This design was run with modified .lib files in place of the original ASAP7 PDK's. Gate delays, capacitances and power were changed (see the excerpt below), so these are not the results of the original ASAP7. The PDK's .lef, .gds and wire RC files are unchanged.

$ cat src/rtl/lut_layer_sequencer.sv
// Time-multiplexed LogicNets layer: one shared truth-table lookup is stepped over every
// neuron, with runtime-writable truth tables and input-bit connectivity per neuron.
module lut_layer_sequencer #(
  parameter int IN_BITS = 64,
  parameter int NEURONS = 16,
  parameter int FANIN   = 6,
  parameter int IDX_W   = 6,
  parameter int NID_W   = 4
) (
  input  logic               clk,
  input  logic               rst,
  input  logic               cfg_tt_we,
  input  logic               cfg_sel_we,
  input  logic [NID_W-1:0]   cfg_neuron,
  input  logic [FANIN-1:0]   cfg_addr,
  input  logic               cfg_tt_bit,
  input  logic [IDX_W-1:0]   cfg_sel_idx,
  output logic               cfg_reject,
  input  logic               s_valid,
  output logic               s_ready,
  input  logic [IN_BITS-1:0] s_data,
  output logic               m_valid,
  input  logic               m_ready,
  output logic [NEURONS-1:0] m_data,
  output logic               busy
);
  localparam int DEPTH  = 2**FANIN;
  localparam int SLOT_W = (FANIN > 1) ? $clog2(FANIN) : 1;

  typedef enum logic [1:0] {S_IDLE, S_EVAL, S_OUT} state_t;

  state_t             state, state_nxt;
  logic [DEPTH-1:0]   tt  [NEURONS];
  logic [IDX_W-1:0]   sel [NEURONS][FANIN];
  logic [IN_BITS-1:0] in_reg;
  logic [NEURONS-1:0] out_reg;
  logic [NID_W-1:0]   cnt;
  logic [FANIN-1:0]   addr;
  logic               accept, tt_ok, sel_ok;

  // Out-of-range select indices fall back to bit 0 so no X can reach the lookup.
  function automatic logic pick_bit(input logic [IN_BITS-1:0] v, input logic [IDX_W-1:0] i);
    pick_bit = (int'(i) < IN_BITS) ? v[i] : v[0];
  endfunction

  assign accept = s_valid && s_ready;
  assign tt_ok  = cfg_tt_we && (state == S_IDLE);
  assign sel_ok = cfg_sel_we && (state == S_IDLE) && (int'(cfg_addr) < FANIN);

  always_ff @(posedge clk) begin
    if (rst) state <= S_IDLE;
    else     state <= state_nxt;
  end

  always_comb begin
    state_nxt = state;
    case (state)
      S_IDLE: if (s_valid) state_nxt = S_EVAL;
      S_EVAL: if (cnt == NID_W'(NEURONS-1)) state_nxt = S_OUT;
      S_OUT:  if (m_ready) state_nxt = s_valid ? S_EVAL : S_IDLE;
      default: state_nxt = S_IDLE;
    endcase
  end

  always_comb begin
    s_ready = (state == S_IDLE) || ((state == S_OUT) && m_ready);
    m_valid = (state == S_OUT);
    busy    = (state == S_EVAL);
  end

  always_ff @(posedge clk) begin
    if (rst) begin
      cfg_reject <= 1'b0;
      cnt        <= '0;
    end else begin
      cfg_reject <= (cfg_tt_we && !tt_ok) || (cfg_sel_we && !sel_ok);
      if (accept)                cnt <= '0;
      else if (state == S_EVAL)  cnt <= cnt + 1'b1;
    end
  end

  always_ff @(posedge clk) begin
    if (rst) begin
      for (int n = 0; n < NEURONS; n++) begin
        tt[n] <= '0;
        for (int j = 0; j < FANIN; j++) sel[n][j] <= IDX_W'(j);
      end
    end else begin
      if (tt_ok)  tt[cfg_neuron][cfg_addr] <= cfg_tt_bit;
      if (sel_ok) sel[cfg_neuron][cfg_addr[SLOT_W-1:0]] <= cfg_sel_idx;
    end
  end

  // Stage: capture the accepted activation vector
  always_ff @(posedge clk) begin
    if (accept) in_reg <= s_data;
  end

  always_comb begin
    addr = '0;
    for (int j = 0; j < FANIN; j++) addr[j] = pick_bit(in_reg, sel[cnt][j]);
  end

  // Stage: one neuron lookup per cycle into the result vector
  always_ff @(posedge clk) begin
    if (rst)                   out_reg <= '0;
    else if (state == S_EVAL)  out_reg[cnt] <= tt[cnt][addr];
  end

  assign m_data = out_reg;
endmodule

$ cat config.mk
export PLATFORM = asap7
export DESIGN_NAME = lut_layer_sequencer
export DESIGN_NICKNAME = d
export VERILOG_FILES = /design/src/rtl/lut_layer_sequencer.sv
export SDC_FILE = /design/constraint.sdc
export NUM_CORES = 2
export LEC_CHECK = 0
export ABC_AREA = 1
export BC_NLDM_LIB_FILES = /design/modified/asap7sc7p5t_AO_RVT_FF_nldm_211120.lib /design/modified/asap7sc7p5t_INVBUF_RVT_FF_nldm_220122.lib /design/modified/asap7sc7p5t_OA_RVT_FF_nldm_211120.lib /design/modified/asap7sc7p5t_SIMPLE_RVT_FF_nldm_211120.lib /design/modified/asap7sc7p5t_SEQ_RVT_FF_nldm_220123.lib
export BUFFER_PORTS_ARGS = -buffer_cell BUFx2_ASAP7_75t_R
export CORE_ASPECT_RATIO = 1.75
export CORE_UTILIZATION = 52
export CORNER = BC
export CTS_CLUSTER_SIZE = 20
export DETAILED_ROUTE_END_ITERATION = 7
export PLACE_DENSITY = 0.79
export SYNTH_ARGS = -nofsm -noshare
export SYNTH_HDL_FRONTEND = slang
export SYNTH_SLANG_ARGS = --single-unit
$ cat constraint.sdc
# times in ps, capacitances in fF
create_clock -name clk -period 420 [get_ports clk]
set_input_delay 84 -clock clk [delete_from_list [all_inputs] [get_ports clk]]
set_output_delay 84 -clock clk [all_outputs]
set_load 0.5 [all_outputs]
$ cat asap7_excerpts/config.mk
# Some lines of asap7/config.mk
# A value set with ?= is a default, which the design's own settings replace.
export DONT_USE_CELLS          = *x1p*_ASAP7* *xp*_ASAP7*
export DONT_USE_CELLS          += SDF* ICG*
export IO_PLACER_H             ?= M4
export IO_PLACER_V             ?= M5
export PLACE_DENSITY ?= 0.60
export MIN_ROUTING_LAYER       ?= M2
export MIN_CLK_ROUTING_LAYER   ?= M4
export MAX_ROUTING_LAYER       ?= M7
$ cat asap7_excerpts/tech.lef
# Some lines of asap7/lef/asap7_tech_1x_201209.lef
LAYER M1
  TYPE ROUTING ;
  DIRECTION VERTICAL ;
  PITCH 0.036 ;
  WIDTH 0.018 ;
END M1
LAYER M2
  TYPE ROUTING ;
  DIRECTION HORIZONTAL ;
  WIDTH 0.018 ;
  PITCH 0.045 0.036 ;
END M2
LAYER M3
  TYPE ROUTING ;
  DIRECTION VERTICAL ;
  PITCH 0.036 ;
  WIDTH 0.018 ;
END M3
LAYER M4
  TYPE ROUTING ;
  DIRECTION HORIZONTAL ;
  PITCH 0.048 ;
  WIDTH 0.024 ;
END M4
LAYER M5
  TYPE ROUTING ;
  DIRECTION VERTICAL ;
  PITCH 0.048 ;
  WIDTH 0.024 ;
END M5
LAYER M6
  TYPE ROUTING ;
  DIRECTION HORIZONTAL ;
  PITCH 0.064 ;
  WIDTH 0.032 ;
END M6
LAYER M7
  TYPE ROUTING ;
  DIRECTION VERTICAL ;
  PITCH 0.064 ;
  WIDTH 0.032 ;
  TYPE ROUTING ;
  DIRECTION VERTICAL ;
END M7
# Some lines of asap7/lef/asap7sc7p5t_28_R_1x_220121a.lef
SITE asap7sc7p5t
  CLASS CORE ;
  SIZE 0.054 BY 0.270 ;
END asap7sc7p5t
$ cat asap7_excerpts/setRC.tcl
# Some lines of asap7/setRC.tcl
# kohm/um and fF/um, for estimates until the routed wires are extracted.
set_layer_rc -layer M2 -resistance 4.62311E-02 -capacitance 1.84542E-01
set_layer_rc -layer M3 -resistance 3.63251E-02 -capacitance 1.53955E-01
set_layer_rc -layer M4 -resistance 2.03083E-02 -capacitance 1.89434E-01
set_layer_rc -layer M5 -resistance 1.93005E-02 -capacitance 1.71593E-01
set_layer_rc -layer M6 -resistance 1.18619E-02 -capacitance 1.76146E-01
set_layer_rc -layer M7 -resistance 1.25311E-02 -capacitance 1.47030E-01
set_wire_rc -signal -resistance 3.23151E-02 -capacitance 1.73323E-01
set_wire_rc -clock -resistance 5.13971E-02 -capacitance 1.44549E-01
$ cat asap7_excerpts/modified/cells.lib
/* modified .lib: these are not the original PDK's values */
/* Excerpt of the modified library that the flow read. It holds, for a selection of cell families,
   the type with the most total area after synthesis. Some cells of the worst setup path after
   layout are included. Some of that path's arcs have their delay table, with only the index points
   near the path's slews and loads. The other tables are samples, cut to their first index points.
   All files have the units and conditions of the first. Everything else is left out. */
/* /design/modified/asap7sc7p5t_AO_RVT_FF_nldm_211120.lib (modified) */
library (asap7sc7p5t_AO_RVT_FF_nldm_211120) {
  delay_model : table_lookup;
  capacitive_load_unit (1,ff);
  leakage_power_unit : "1pW";
  time_unit : "1ps";
  voltage_unit : "1V";
  input_threshold_pct_fall : 50;
  input_threshold_pct_rise : 50;
  nom_voltage : 0.77;
  output_threshold_pct_fall : 50;
  output_threshold_pct_rise : 50;
  slew_lower_threshold_pct_fall : 10;
  slew_lower_threshold_pct_rise : 10;
  slew_upper_threshold_pct_fall : 90;
  slew_upper_threshold_pct_rise : 90;
  lu_table_template (delay_template_7x7_x1) {
    variable_1 : input_net_transition;
    variable_2 : total_output_net_capacitance;
  }
  power_lut_template (power_template_7x7_x1) {
    variable_1 : input_transition_time;
    variable_2 : total_output_net_capacitance;
  }
  cell (AO21x1_ASAP7_75t_R) {
    area : 0.08748;
    leakage_power () {
      value : 82.0151;
    }
    pin (Y) {
      direction : output;
      function : "(A1 * A2) + (B)";
      max_capacitance : 46.08;
      internal_power () {
        related_pin : "B";
        when : "(!A1 * !A2)";
        rise_power (power_template_7x7_x1) {
          index_1 ("5, 10, 20");
          index_2 ("0.72, 1.44");
          values ( \
            "0.0772291, 0.0808623", \
            "0.0735208, 0.0765105", \
            "0.0713496, 0.0740596" \
          );
        }
      }
    }
    pin (A1) {
      direction : input;
      capacitance : 0.595208;
    }
    pin (A2) {
      direction : input;
      capacitance : 0.608806;
    }
    pin (B) {
      direction : input;
      capacitance : 0.609084;
    }
  }
  cell (AOI21x1_ASAP7_75t_R) {
    area : 0.11664;
    pin (Y) {
      direction : output;
      function : "(!A1 * !B) + (!A2 * !B)";
      max_capacitance : 23.04;
      timing () {
        related_pin : "A1";
        timing_sense : negative_unate;
        timing_type : combinational;
        cell_rise (delay_template_7x7_x1) {
          index_1 ("10, 20, 40");
          index_2 ("0.72, 1.44, 2.88");
          values ( \
            "6.28705, 7.85374, 10.8385", \
            "7.4265, 9.27365, 12.5805", \
            "9.16001, 11.3868, 15.2793" \
          );
        }
      }
    }
    pin (A1) {
      direction : input;
      capacitance : 1.1902;
    }
    pin (A2) {
      direction : input;
      capacitance : 1.04618;
    }
    pin (B) {
      direction : input;
      capacitance : 1.19196;
    }
  }
}
/* /design/modified/asap7sc7p5t_INVBUF_RVT_FF_nldm_220122.lib (modified) */
library (asap7sc7p5t_INVBUF_RVT_FF_nldm_211120) {
  lu_table_template (delay_template_7x7_x1) {
    variable_1 : input_net_transition;
    variable_2 : total_output_net_capacitance;
  }
  cell (BUFx2_ASAP7_75t_R) {
    area : 0.0729;
    leakage_power () {
      value : 103.505;
    }
    pin (Y) {
      direction : output;
      function : "A";
      max_capacitance : 92.16;
    }
    pin (A) {
      direction : input;
      capacitance : 0.588583;
    }
  }
  cell (BUFx6f_ASAP7_75t_R) {
    area : 0.1458;
    pin (Y) {
      direction : output;
      function : "A";
      max_capacitance : 184.32;
      timing () {
        related_pin : "A";
        timing_sense : positive_unate;
        timing_type : combinational;
        cell_fall (delay_template_7x7_x1) {
          index_1 ("20, 40, 80, 160");
          index_2 ("5.76, 11.52, 23.04, 46.08");
          values ( \
            "17.1805, 19.7553, 24.3622, 33.1672", \
            "21.4605, 24.1547, 28.861, 37.6968", \
            "27.4866, 30.3841, 35.2551, 44.1233", \
            "35.9315, 39.053, 44.1306, 53.0616" \
          );
        }
      }
    }
    pin (A) {
      direction : input;
      capacitance : 1.35982;
    }
  }
  cell (INVx1_ASAP7_75t_R) {
    area : 0.04374;
    leakage_power () {
      value : 30.0069;
    }
    pin (Y) {
      direction : output;
      function : "!A";
      max_capacitance : 46.08;
      timing () {
        related_pin : "A";
        timing_sense : negative_unate;
        timing_type : combinational;
        cell_rise (delay_template_7x7_x1) {
          index_1 ("5, 10, 20");
          index_2 ("2.88, 5.76, 11.52");
          values ( \
            "10.0635, 17.0189, 30.9221", \
            "11.5811, 18.5728, 32.4479", \
            "14.7884, 21.7837, 35.6148" \
          );
        }
      }
    }
    pin (A) {
      direction : input;
      capacitance : 0.663205;
    }
  }
}
/* /design/modified/asap7sc7p5t_OA_RVT_FF_nldm_211120.lib (modified) */
library (asap7sc7p5t_OA_RVT_FF_nldm_211120) {
  lu_table_template (delay_template_7x7_x1) {
    variable_1 : input_net_transition;
    variable_2 : total_output_net_capacitance;
  }
  cell (OAI21x1_ASAP7_75t_R) {
    area : 0.11664;
    leakage_power () {
      value : 78.7542;
    }
    pin (Y) {
      direction : output;
      function : "(!A1 * !A2) + (!B)";
      max_capacitance : 46.08;
      timing () {
        related_pin : "A1";
        timing_sense : negative_unate;
        timing_type : combinational;
        cell_rise (delay_template_7x7_x1) {
          index_1 ("5, 10");
          index_2 ("0.72, 1.44");
          values ( \
            "6.78545, 8.49064", \
            "8.12527, 9.80371" \
          );
        }
      }
    }
    pin (A1) {
      direction : input;
      capacitance : 0.842663;
    }
    pin (A2) {
      direction : input;
      capacitance : 0.733666;
    }
    pin (B) {
      direction : input;
      capacitance : 0.937645;
    }
  }
}
/* /design/modified/asap7sc7p5t_SIMPLE_RVT_FF_nldm_211120.lib (modified) */
library (asap7sc7p5t_SIMPLE_RVT_FF_nldm_250407) {
  lu_table_template (delay_template_7x7) {
    variable_1 : input_net_transition;
    variable_2 : total_output_net_capacitance;
  }
  power_lut_template (power_template_7x7) {
    variable_1 : input_transition_time;
    variable_2 : total_output_net_capacitance;
  }
  cell (AND2x2_ASAP7_75t_R) {
    area : 0.08748;
    cell_leakage_power : 91.3895;
    leakage_power () {
      value : 91.3895;
    }
    pin (Y) {
      direction : output;
      function : "(A * B)";
      max_capacitance : 92.16;
    }
    pin (A) {
      direction : input;
      capacitance : 0.390214;
    }
    pin (B) {
      direction : input;
      capacitance : 0.398138;
    }
  }
  cell (AND2x4_ASAP7_75t_R) {
    area : 0.1458;
    pin (Y) {
      direction : output;
      function : "(A * B)";
      max_capacitance : 184.32;
      timing () {
        related_pin : "B";
        timing_sense : positive_unate;
        timing_type : combinational;
        cell_fall (delay_template_7x7) {
          index_1 ("10, 20, 40");
          index_2 ("2.88, 5.76, 11.52");
          values ( \
            "13.4026, 15.3759, 18.7616", \
            "16.1849, 18.158, 21.5591", \
            "20.3334, 22.4141, 25.9163" \
          );
        }
      }
    }
    pin (A) {
      direction : input;
      capacitance : 0.77852;
    }
    pin (B) {
      direction : input;
      capacitance : 0.750237;
    }
  }
  cell (NAND2x1_ASAP7_75t_R) {
    area : 0.08748;
    cell_leakage_power : 59.1485;
    leakage_power () {
      value : 59.1485;
    }
    pin (Y) {
      direction : output;
      function : "(!A) + (!B)";
      max_capacitance : 46.08;
      timing () {
        related_pin : "A";
        timing_sense : negative_unate;
        timing_type : combinational;
        cell_rise (delay_template_7x7) {
          index_1 ("5, 10");
          index_2 ("0.72, 1.44, 2.88");
          values ( \
            "9.53858, 12.0014, 16.7886", \
            "11.5546, 14.0321, 18.852" \
          );
        }
      }
    }
    pin (A) {
      direction : input;
      capacitance : 1.11135;
    }
    pin (B) {
      direction : input;
      capacitance : 1.11297;
    }
  }
  cell (NOR3x1_ASAP7_75t_R) {
    area : 0.16038;
    cell_leakage_power : 57.2143;
    leakage_power () {
      value : 57.2143;
    }
    pin (Y) {
      direction : output;
      function : "(!A * !B * !C)";
      max_capacitance : 46.08;
      timing () {
        related_pin : "A";
        timing_sense : negative_unate;
        timing_type : combinational;
        cell_rise (delay_template_7x7) {
          index_1 ("5, 10, 20");
          index_2 ("0.72, 1.44");
          values ( \
            "7.72794, 10.1056", \
            "9.29747, 11.707", \
            "11.2804, 14.4523" \
          );
        }
      }
      internal_power () {
        related_pin : "C";
        rise_power (power_template_7x7) {
          index_1 ("5, 10, 20");
          index_2 ("0.72, 1.44");
          values ( \
            "0.712146, 0.71442", \
            "0.706737, 0.709486", \
            "0.702593, 0.704609" \
          );
        }
      }
    }
    pin (A) {
      direction : input;
      capacitance : 1.19124;
    }
    pin (B) {
      direction : input;
      capacitance : 1.15909;
    }
    pin (C) {
      direction : input;
      capacitance : 1.12648;
    }
  }
  cell (OR2x2_ASAP7_75t_R) {
    area : 0.08748;
    cell_leakage_power : 85.4392;
    leakage_power () {
      value : 85.4392;
    }
    pin (Y) {
      direction : output;
      function : "(A) + (B)";
      max_capacitance : 92.16;
      timing () {
        related_pin : "A";
        timing_sense : positive_unate;
        timing_type : combinational;
        cell_rise (delay_template_7x7) {
          index_1 ("5, 10, 20");
          index_2 ("1.44, 2.88, 5.76");
          values ( \
            "13.8552, 16.1398, 20.1674", \
            "15.3691, 17.6478, 21.6828", \
            "18.2223, 20.5009, 24.5253" \
          );
        }
      }
    }
    pin (A) {
      direction : input;
      capacitance : 0.539672;
    }
    pin (B) {
      direction : input;
      capacitance : 0.537719;
    }
  }
}
/* /design/modified/asap7sc7p5t_SEQ_RVT_FF_nldm_220123.lib (modified) */
library (asap7sc7p5t_SEQ_RVT_FF_nldm_220123) {
  lu_table_template (delay_template_7x7) {
    variable_1 : input_net_transition;
    variable_2 : total_output_net_capacitance;
  }
  power_lut_template (passive_power_template_7x1) {
    variable_1 : input_transition_time;
  }
  cell (DFFHQNx1_ASAP7_75t_R) {
    area : 0.2916;
    leakage_power () {
      value : 155.219;
    }
    pin (QN) {
      direction : output;
      function : "IQN";
      max_capacitance : 46.08;
    }
    pin (CLK) {
      direction : input;
      capacitance : 0.428048;
      internal_power () {
        when : "(!D * !QN)";
        fall_power (passive_power_template_7x1) {
          index_1 ("5, 10, 20");
          values ( \
            "0.489058, 0.485111, 0.481597" \
          );
        }
      }
    }
    pin (D) {
      direction : input;
      capacitance : 0.509507;
    }
    ff (IQN,IQNN) {
      clocked_on : "CLK";
      next_state : "!D";
    }
  }
  cell (DFFHQNx3_ASAP7_75t_R) {
    area : 0.32076;
    pin (QN) {
      direction : output;
      function : "IQN";
      max_capacitance : 92.16;
      timing () {
        related_pin : "CLK";
        timing_sense : non_unate;
        timing_type : rising_edge;
        cell_fall (delay_template_7x7) {
          index_1 ("5, 10, 20");
          index_2 ("2.88, 5.76, 11.52, 23.04");
          values ( \
            "47.2215, 52.3461, 60.3611, 72.4593", \
            "48.7118, 53.8353, 61.8518, 73.9495", \
            "51.3496, 56.4742, 64.4921, 76.5723" \
          );
        }
      }
    }
    pin (CLK) {
      direction : input;
      capacitance : 0.428183;
    }
    pin (D) {
      direction : input;
      capacitance : 0.509746;
    }
    ff (IQN,IQNN) {
      clocked_on : "CLK";
      next_state : "!D";
    }
  }
}
# results with the modified .lib
## After elaboration in Yosys (flattened, before gate mapping)

Memory sizes are Yosys's and may differ from the RTL's. A register that Yosys moved wholly into a read port is not among the register bits.
Index checks and enable logic that the tools add are counted.

| cells by class | value |
|---|---|
| bitwise gates (word level) | 1 |
| reductions and logical operators | 19 |
| muxes and demuxes | 44 |
| add/sub/neg operators | 1 |
| equality and inequality tests | 6 |
| order comparisons | 14 |

Operator list:

| operator | count |
|---|---|
| $mux W64 | 3 |
| $mux W36 | 3 |
| $reduce_or A64 Y1 | 1 |
| $lt A6 B7 Y1 const B | 8 |
| $bmux W1 S6 | 7 |
| $reduce_or A36 Y1 | 1 |
| $mux W4 | 6 |
| $demux W6 S3 | 1 |
| $bwmux W16 | 1 |
| $mux W1 | 16 |
| $logic_and A1 B1 Y1 | 10 |
| $demux W1 S6 | 1 |
| $ge A6 B1 Y1 const B | 1 |
| $lt A6 B3 Y1 const B | 1 |
| $mux W2 | 3 |
| $mux W6 | 1 |
| $pmux W2 S3 | 1 |
| $lt A4 B5 Y1 const B | 1 |
| $add A4 B1 Y4 const B | 1 |
| $demux W1 S4 | 1 |
| $eq A4 B4 Y1 const B | 1 |
| $ge A4 B1 Y1 const B | 1 |
| $ge A4 B4 Y1 const B | 1 |
| $lt A4 B1 Y1 const B | 1 |
| 10 further kinds | 13 |

| word-level totals | value |
|---|---|
| register bits after elaboration | 87 |
| bits of input ports | 87 |
| RAM bits | 1600 |
| memories kept | 2 |
| output and inout port bits | 20 |
| logic and storage cells | 92 |

Memories:

| memory | words | bits a word | read ports | clocked after Yosys merged registers in | wr ports | RTL line | RTL |
|---|---|---|---|---|---|---|---|
| tt | 16 | 64 | 1 | 1 | 16 | 33 | `logic [DEPTH-1:0] tt [NEURONS];` |
| sel | 16 | 36 | 1 | 1 | 16 | 34 | `logic [IDX_W-1:0] sel [NEURONS][FANIN];` |

## Logic depth before layout (Yosys ltp)

| depth | value |
|---|---|
| word-level depth | 8 |
| depth in mapped cells | 27 |
| gate-level depth less buffers | 20 |

## Worst setup path before layout

OpenSTA, ideal clock, no wires.

| timing | value |
|---|---|
| path type | register -> register |
| start | register with a tool-made name |
| end | register out_reg[10] (netlist: m_data[10]) |
| stages on the path, launching flop included | 24 |
| slack | 67.1 ps |
| arrival | 338.2 ps |
| required time | 405.4 ps |
| buffers on the path | 7 |
| cell sequence | DFFHQNx1 BUFx6f BUFx3 BUFx3 BUFx2 AND2x2 OAI22x1 AOI21x1 AO22x1 INVx1 OAI21x1 AOI21x1 INVx2 BUFx6f AOI21x1 OAI21x1 AOI21x1 OAI21x1 AOI21x1 OAI21x1 AND2x4 BUFx12f BUFx12f AOI21x1 |

RTL lines:

| element | RTL line | RTL |
|---|---|---|
| end signal, assigned by index | 107 | `else if (state == S_EVAL) out_reg[cnt] <= tt[cnt][addr];` |
| end, declared | 36 | `logic [NEURONS-1:0] out_reg;` |

## Use of the excerpt's cells after synthesis

Instances and area:

| library cell | count | area (um^2) |
|---|---|---|
| DFFHQNx1 | 1691 | 493.096 |
| AO21x1 | 3021 | 264.277 |
| NOR3x1 | 955 | 153.163 |
| AND2x2 | 1222 | 106.901 |
| BUFx2 | 1021 | 74.431 |
| AOI21x1 | 347 | 40.474 |
| OAI21x1 | 276 | 32.193 |
| INVx1 | 696 | 30.443 |
| NAND2x1 | 139 | 12.160 |
| BUFx6f | 22 | 3.208 |
| AND2x4 | 3 | 0.437 |
| OR2x2 | 1 | 0.087 |
| types not in the excerpt (23) | 1393 | 158.514 |
| total | 10787 | 1369.383 |

## Slew, load and delay along the final worst setup path

With extracted wires. A load is pins plus wire; the timer also models wire resistance, so a delay can differ from the table's value at that load.

| launch | value |
|---|---|
| path type | register -> register |
| launch clock arrival | 88.2 ps |

Arc by arc:

| library cell | arc | edges | input wire delay (ps) | slew at the input (ps) | fanout | output load (fF) | arc delay (ps) |
|---|---|---|---|---|---|---|---|
| DFFHQNx3 | CLK -> QN | rise -> fall | 0.0 | 11.1 | 3 | 7.84 | 56.8 |
| BUFx6f | A -> Y | fall -> fall | 0.2 | 30.9 | 29 | 32.83 | 24.5 |
| BUFx6f | A -> Y | fall -> fall | 16.9 | 60.6 | 43 | 41.62 | 29.7 |
| AO21x1 | B -> Y | fall -> fall | 33.2 | 108.6 | 1 | 0.82 | 22.8 |
| AO21x1 | B -> Y | fall -> fall | 0.1 | 7.4 | 1 | 0.81 | 12.3 |
| AO21x1 | A1 -> Y | fall -> fall | 0.1 | 6.3 | 1 | 0.65 | 11.2 |
| AO21x1 | A1 -> Y | fall -> fall | 0.0 | 6.3 | 2 | 2.59 | 15.2 |
| AND2x4 | B -> Y | fall -> fall | 0.5 | 14.0 | 2 | 2.15 | 14.0 |
| INVx1 | A -> Y | fall -> rise | 0.2 | 5.6 | 11 | 8.73 | 23.1 |
| BUFx3 | A -> Y | rise -> rise | 2.9 | 53.1 | 4 | 2.71 | 21.3 |
| AO21x1 | A1 -> Y | rise -> rise | 0.1 | 9.6 | 1 | 0.66 | 10.1 |
| AO21x1 | B -> Y | rise -> rise | 0.0 | 6.5 | 1 | 0.74 | 8.5 |
| AO21x1 | A1 -> Y | rise -> rise | 0.1 | 6.9 | 1 | 0.73 | 9.9 |
| AO21x1 | A1 -> Y | rise -> rise | 0.1 | 6.1 | 1 | 1.31 | 11.1 |
| AOI21x1 | A1 -> Y | rise -> fall | 0.1 | 8.6 | 1 | 1.24 | 6.5 |
| OAI21x1 | A1 -> Y | fall -> rise | 0.2 | 9.0 | 1 | 0.52 | 7.4 |
| OA21x2 | B -> Y | rise -> rise | 0.0 | 8.6 | 2 | 4.85 | 19.0 |
| OAI21x1 | B -> Y | rise -> fall | 2.4 | 19.3 | 1 | 0.83 | 8.8 |
| AND2x4 | A -> Y | fall -> fall | 0.0 | 10.1 | 3 | 10.51 | 15.8 |
| BUFx6f | A -> Y | fall -> fall | 7.1 | 27.3 | 7 | 9.19 | 19.8 |
| AOI21x1 | A1 -> Y | fall -> rise | 1.3 | 12.6 | 1 | 0.79 | 6.7 |

| at the end point | value |
|---|---|
| arrival | 508.3 ps |
| required time | 493.0 ps |
| slack | -15.3 ps |

# results with the modified .lib
==> impl_metrics.csv <==
group,metric,value,unit
clock_network,ctsHtreeMaxLevel,3,
global_routing,grt_pass1_vias,92939,
synthesis,netlist_area,1370,µm²
route,routed_wl,37100,µm
sta,tns,-222,ps
synthesis,synth_most_common_cell,"AO21x1",
cells_and_area,nets,10485,
setup_path,crit_chain,"BUFx6f -> BUFx6f -> AO21x1 -> AO21x1 -> AO21x1 -> AO21x1 -> AND2x4 -> INVx1 -> BUFx3 -> AO21x1 -> AO21x1 -> AO21x1 -> AO21x1 -> AOI21x1 -> OAI21x1 -> OA21x2 -> OAI21x1 -> AND2x4 -> BUFx6f -> AOI21x1",
hold_path,min_from,"s_data[49]",
cells_and_area,largest_register_ff_count,1024,
sta,fmax,2300,MHz
synthesis,synth_top_cells_by_area,"DFFHQNx1 (36%), AO21x1 (19%), NOR3x1 (11%), AND2x2 (7.8%), BUFx2 (5.4%)",
setup_path,timing_worst_setup_path_type,"flip-flop to flip-flop",
synthesis,syn_nets,10874,
synthesis,avgSynthCellArea,0.127,µm²
setup_path,cpMaxStageDelayCell,"DFFHQNx3",
synthesis,synth.distinct_cells,35,
floorplanning,fp.dieH,69.9,µm
cells_and_area,area_delta_synth_final,2.94,%
clock_network,cts_buffers,94,
sta,slew_violations,0,
setup_path,critPathBufInv,5,
global_routing,overflow,0,
floorplanning,die_w,40.8,µm
hold_path,hp-class,"primary input to flip-flop",
route,drc_errors,0,
synthesis,synthCells,10787,
sta,setup_viol,16,
synthesis,async_flop_share,0,%
route,drtPass1Iterations,5,
sta,worst_slack,-15.3,ps
flow_run,drv_cap,0,
route,vias_per_cell,9.21,
clock_network,clkLatencyLatePin,91,ps
synthesis,synth_top_flop_cell,"DFFHQNx1",
sta,min_period_over_period,104,%
hold_path,hold_depth,3,
cells_and_area,drive_above_1_share,20.7,%
setup_path,cp.arrival,508,ps
sta,holdWs,26.4,ps
floorplanning,rows,251,
floorplanning,dieArea,2850,µm²
clock_network,clockBufferDepth,3,
sta,period_minus_slack,435,ps
hold_path,worstHoldEndpoint,"in_reg[49]$_DFFE_PP_",
setup_path,cpMostUsedCell,"AO21x1",
setup_path,startpoint_type,"flip-flop",
place,io_buffers,106,
place,place_hpwl,24100,µm
sta,slew_headroom,18.8,%
place,finalWeightedCongestion,0.660,
floorplanning,coreArea,2620,µm²
outcome,violations,"setup timing",
synthesis,ys_seq_elements,1691,
synthesis,yosysTopAreaCell,"DFFHQNx1",
setup_path,critPathRequiredTime,493,ps
power_and_ir_drop,vdd_ir_drop_max,4.44,mV
global_routing,grt_pass1_wl,53600,µm
global_routing,grt_usage,14.9,%
synthesis,ys_seq_area_share,36.0,%
setup_path,cp-end-kind,"flip-flop",
setup_path,r2r_setup_slack,-15,ps
floorplanning,initial_core_util,52.2,%
global_routing,grt_max_degree,122,
setup_path,crit_fanout,43,
setup_path,timing.rr.end,"m_data[11]$_SDFFE_PP0P_",
sta,rsz0062_at_grt,"true",
clock_network,root_buffer,"BUFx16f",
power_and_ir_drop,finalPower,9.21,mW
route,drtAntennaViolNets,0,
synthesis,synth_warnings,1,
outcome,status,"finished with violations",
sta,fin_worst_skew,12.6,ps
setup_path,r2r_cells,20,
clock_network,cts_tree,"built",
setup_path,crit_family,"compound AO/OA/AOI/OAI gates",
floorplanning,io_pins,107,
route,vias,101790,
power_and_ir_drop,power_density,6530,nW/µm²
route,drt-initial-drc-count,2839,
route,routedWlPerCell,3.35,µm
sta,worst_pin_slew,260,ps
setup_path,cpPeakStageDelay,57,ps
clock_network,cts_sinks,1691,
synthesis,synth_commonest_cells,"AO21x1 (3,021), DFFHQNx1 (1,691), AND2x2 (1,222)",
power_and_ir_drop,p_leak,945,nW
clock_network,clkTransAtPathRegs,11,ps
cells_and_area,n_antenna_cell,0,
sta,final_hold_viol_count,0,
synthesis,synth.top_cell.area_share,36.0,%
## cells in the final DEF (no fill, tap or decap), drive strengths merged
cell type,count
AND2,1226
AND3,202
AND4,1
AO21,3021
AO22,4
AO221,8
AO32,499
AOI21,347
AOI211,39
AOI22,79
AOI221,35
BUF,748
DFFHQN,1691
INV,716
NAND2,142
NAND3,3
NOR2,219
NOR3,955
OA21,84
OA211,6
OA22,44
OAI21,276
OAI22,79
OR2,1
## through the flow
stage          setup slack, ps  util, %  instance area, µm²  cells
2_1_floorplan             67.1        -                1370  10787
3_3_place_gp             -17.4     51.3                1350  10743
3_5_place_dp             -23.1     51.3                1350  10743
4_1_cts                  0.602     53.4                1400  11007
5_1_grt                  -13.1     53.7                1410  11053
6_report                 -15.3     53.7                1410  11053
## cell type report
type                    count  area (µm²)
inverters                 709        31.6
well taps                 628        18.3
flip-flops and latches   1691         493
clock buffers             118        43.5
repair inverters            2       0.160
clock inverters             5       0.802
fillers                 12219        1210
multi-input cells        7270         761
repair buffers            630        61.1
## timing repair
| action | in CTS | in global routing |
|---|---|---|
| pin swaps | 1 | 24 |
| hold buffers | 138 | 0 |
| cloned | 0 | 27 |
| endpoints found under the setup margin | 16 | 16 |
| endpoints found under the hold margin | 66 | 0 |
| setup buffers | 3 | 20 |
| resized for setup | 10 | 79 |
## report_power, final
group / total [mW] / switching, mW / internal, mW
clock network: 3.65 / 1.96 / 1.69
logic: 1.34 / 0.962 / 0.378
registers: 4.22 / 0.110 / 4.11
total: 9.21 / 3.03 / 6.18
## layer usage
| metal | up-vias | global-route usage [%] | wire, µm |
|---|---|---|---|
| M7 | - | 0.189 | 53 |
| M6 | 17 | 0.00434 | 16 |
| M5 | 27 | 6.20 | 2510 |
| M4 | 1063 | 2.51 | 4320 |
| M3 | 8087 | 34.3 | 20000 |
| M2 | 55796 | 28.6 | 10200 |
| M1 | 36800 | - | - |
## worst min-delay path: cells and delay by family
family,cells,cell delay (ps)
AO/OA/AOI/OAI,1,10
buffers and inverters,2,21
## cells by family (layout without fill, tap and decap cells)
group | Yosys count | after routing | share of synthesized area [%]
AO/OA/AOI/OAI | 4521 | 4521 | 32.8
AND/OR/NAND/NOR | 2748 | 2749 | 22.7
flip-flops | 1691 | 1691 | 36.0
buffers and inverters | 1827 | 1464 | 8.47
## worst max-delay path by stage
| stage | startpoint | to | slack [ps] | depth (start not counted) |
|---|---|---|---|---|
| 2_1_floorplan | flip-flop | m_data[10]$_SDFFE_PP0P_ | 67 | 23 |
| 3_3_place_gp | flip-flop | m_data[10]$_SDFFE_PP0P_ | -17 | 23 |
| 3_5_place_dp | flip-flop | m_data[11]$_SDFFE_PP0P_ | -23 | 22 |
| 4_1_cts | flip-flop | m_data[7]$_SDFFE_PP0P_ | 0.6 | 23 |
| 5_1_grt | flip-flop | m_data[11]$_SDFFE_PP0P_ | -13 | 23 |
| 6_report | flip-flop | m_data[11]$_SDFFE_PP0P_ | -15 | 20 |
(Power assumes the default switching activity.)
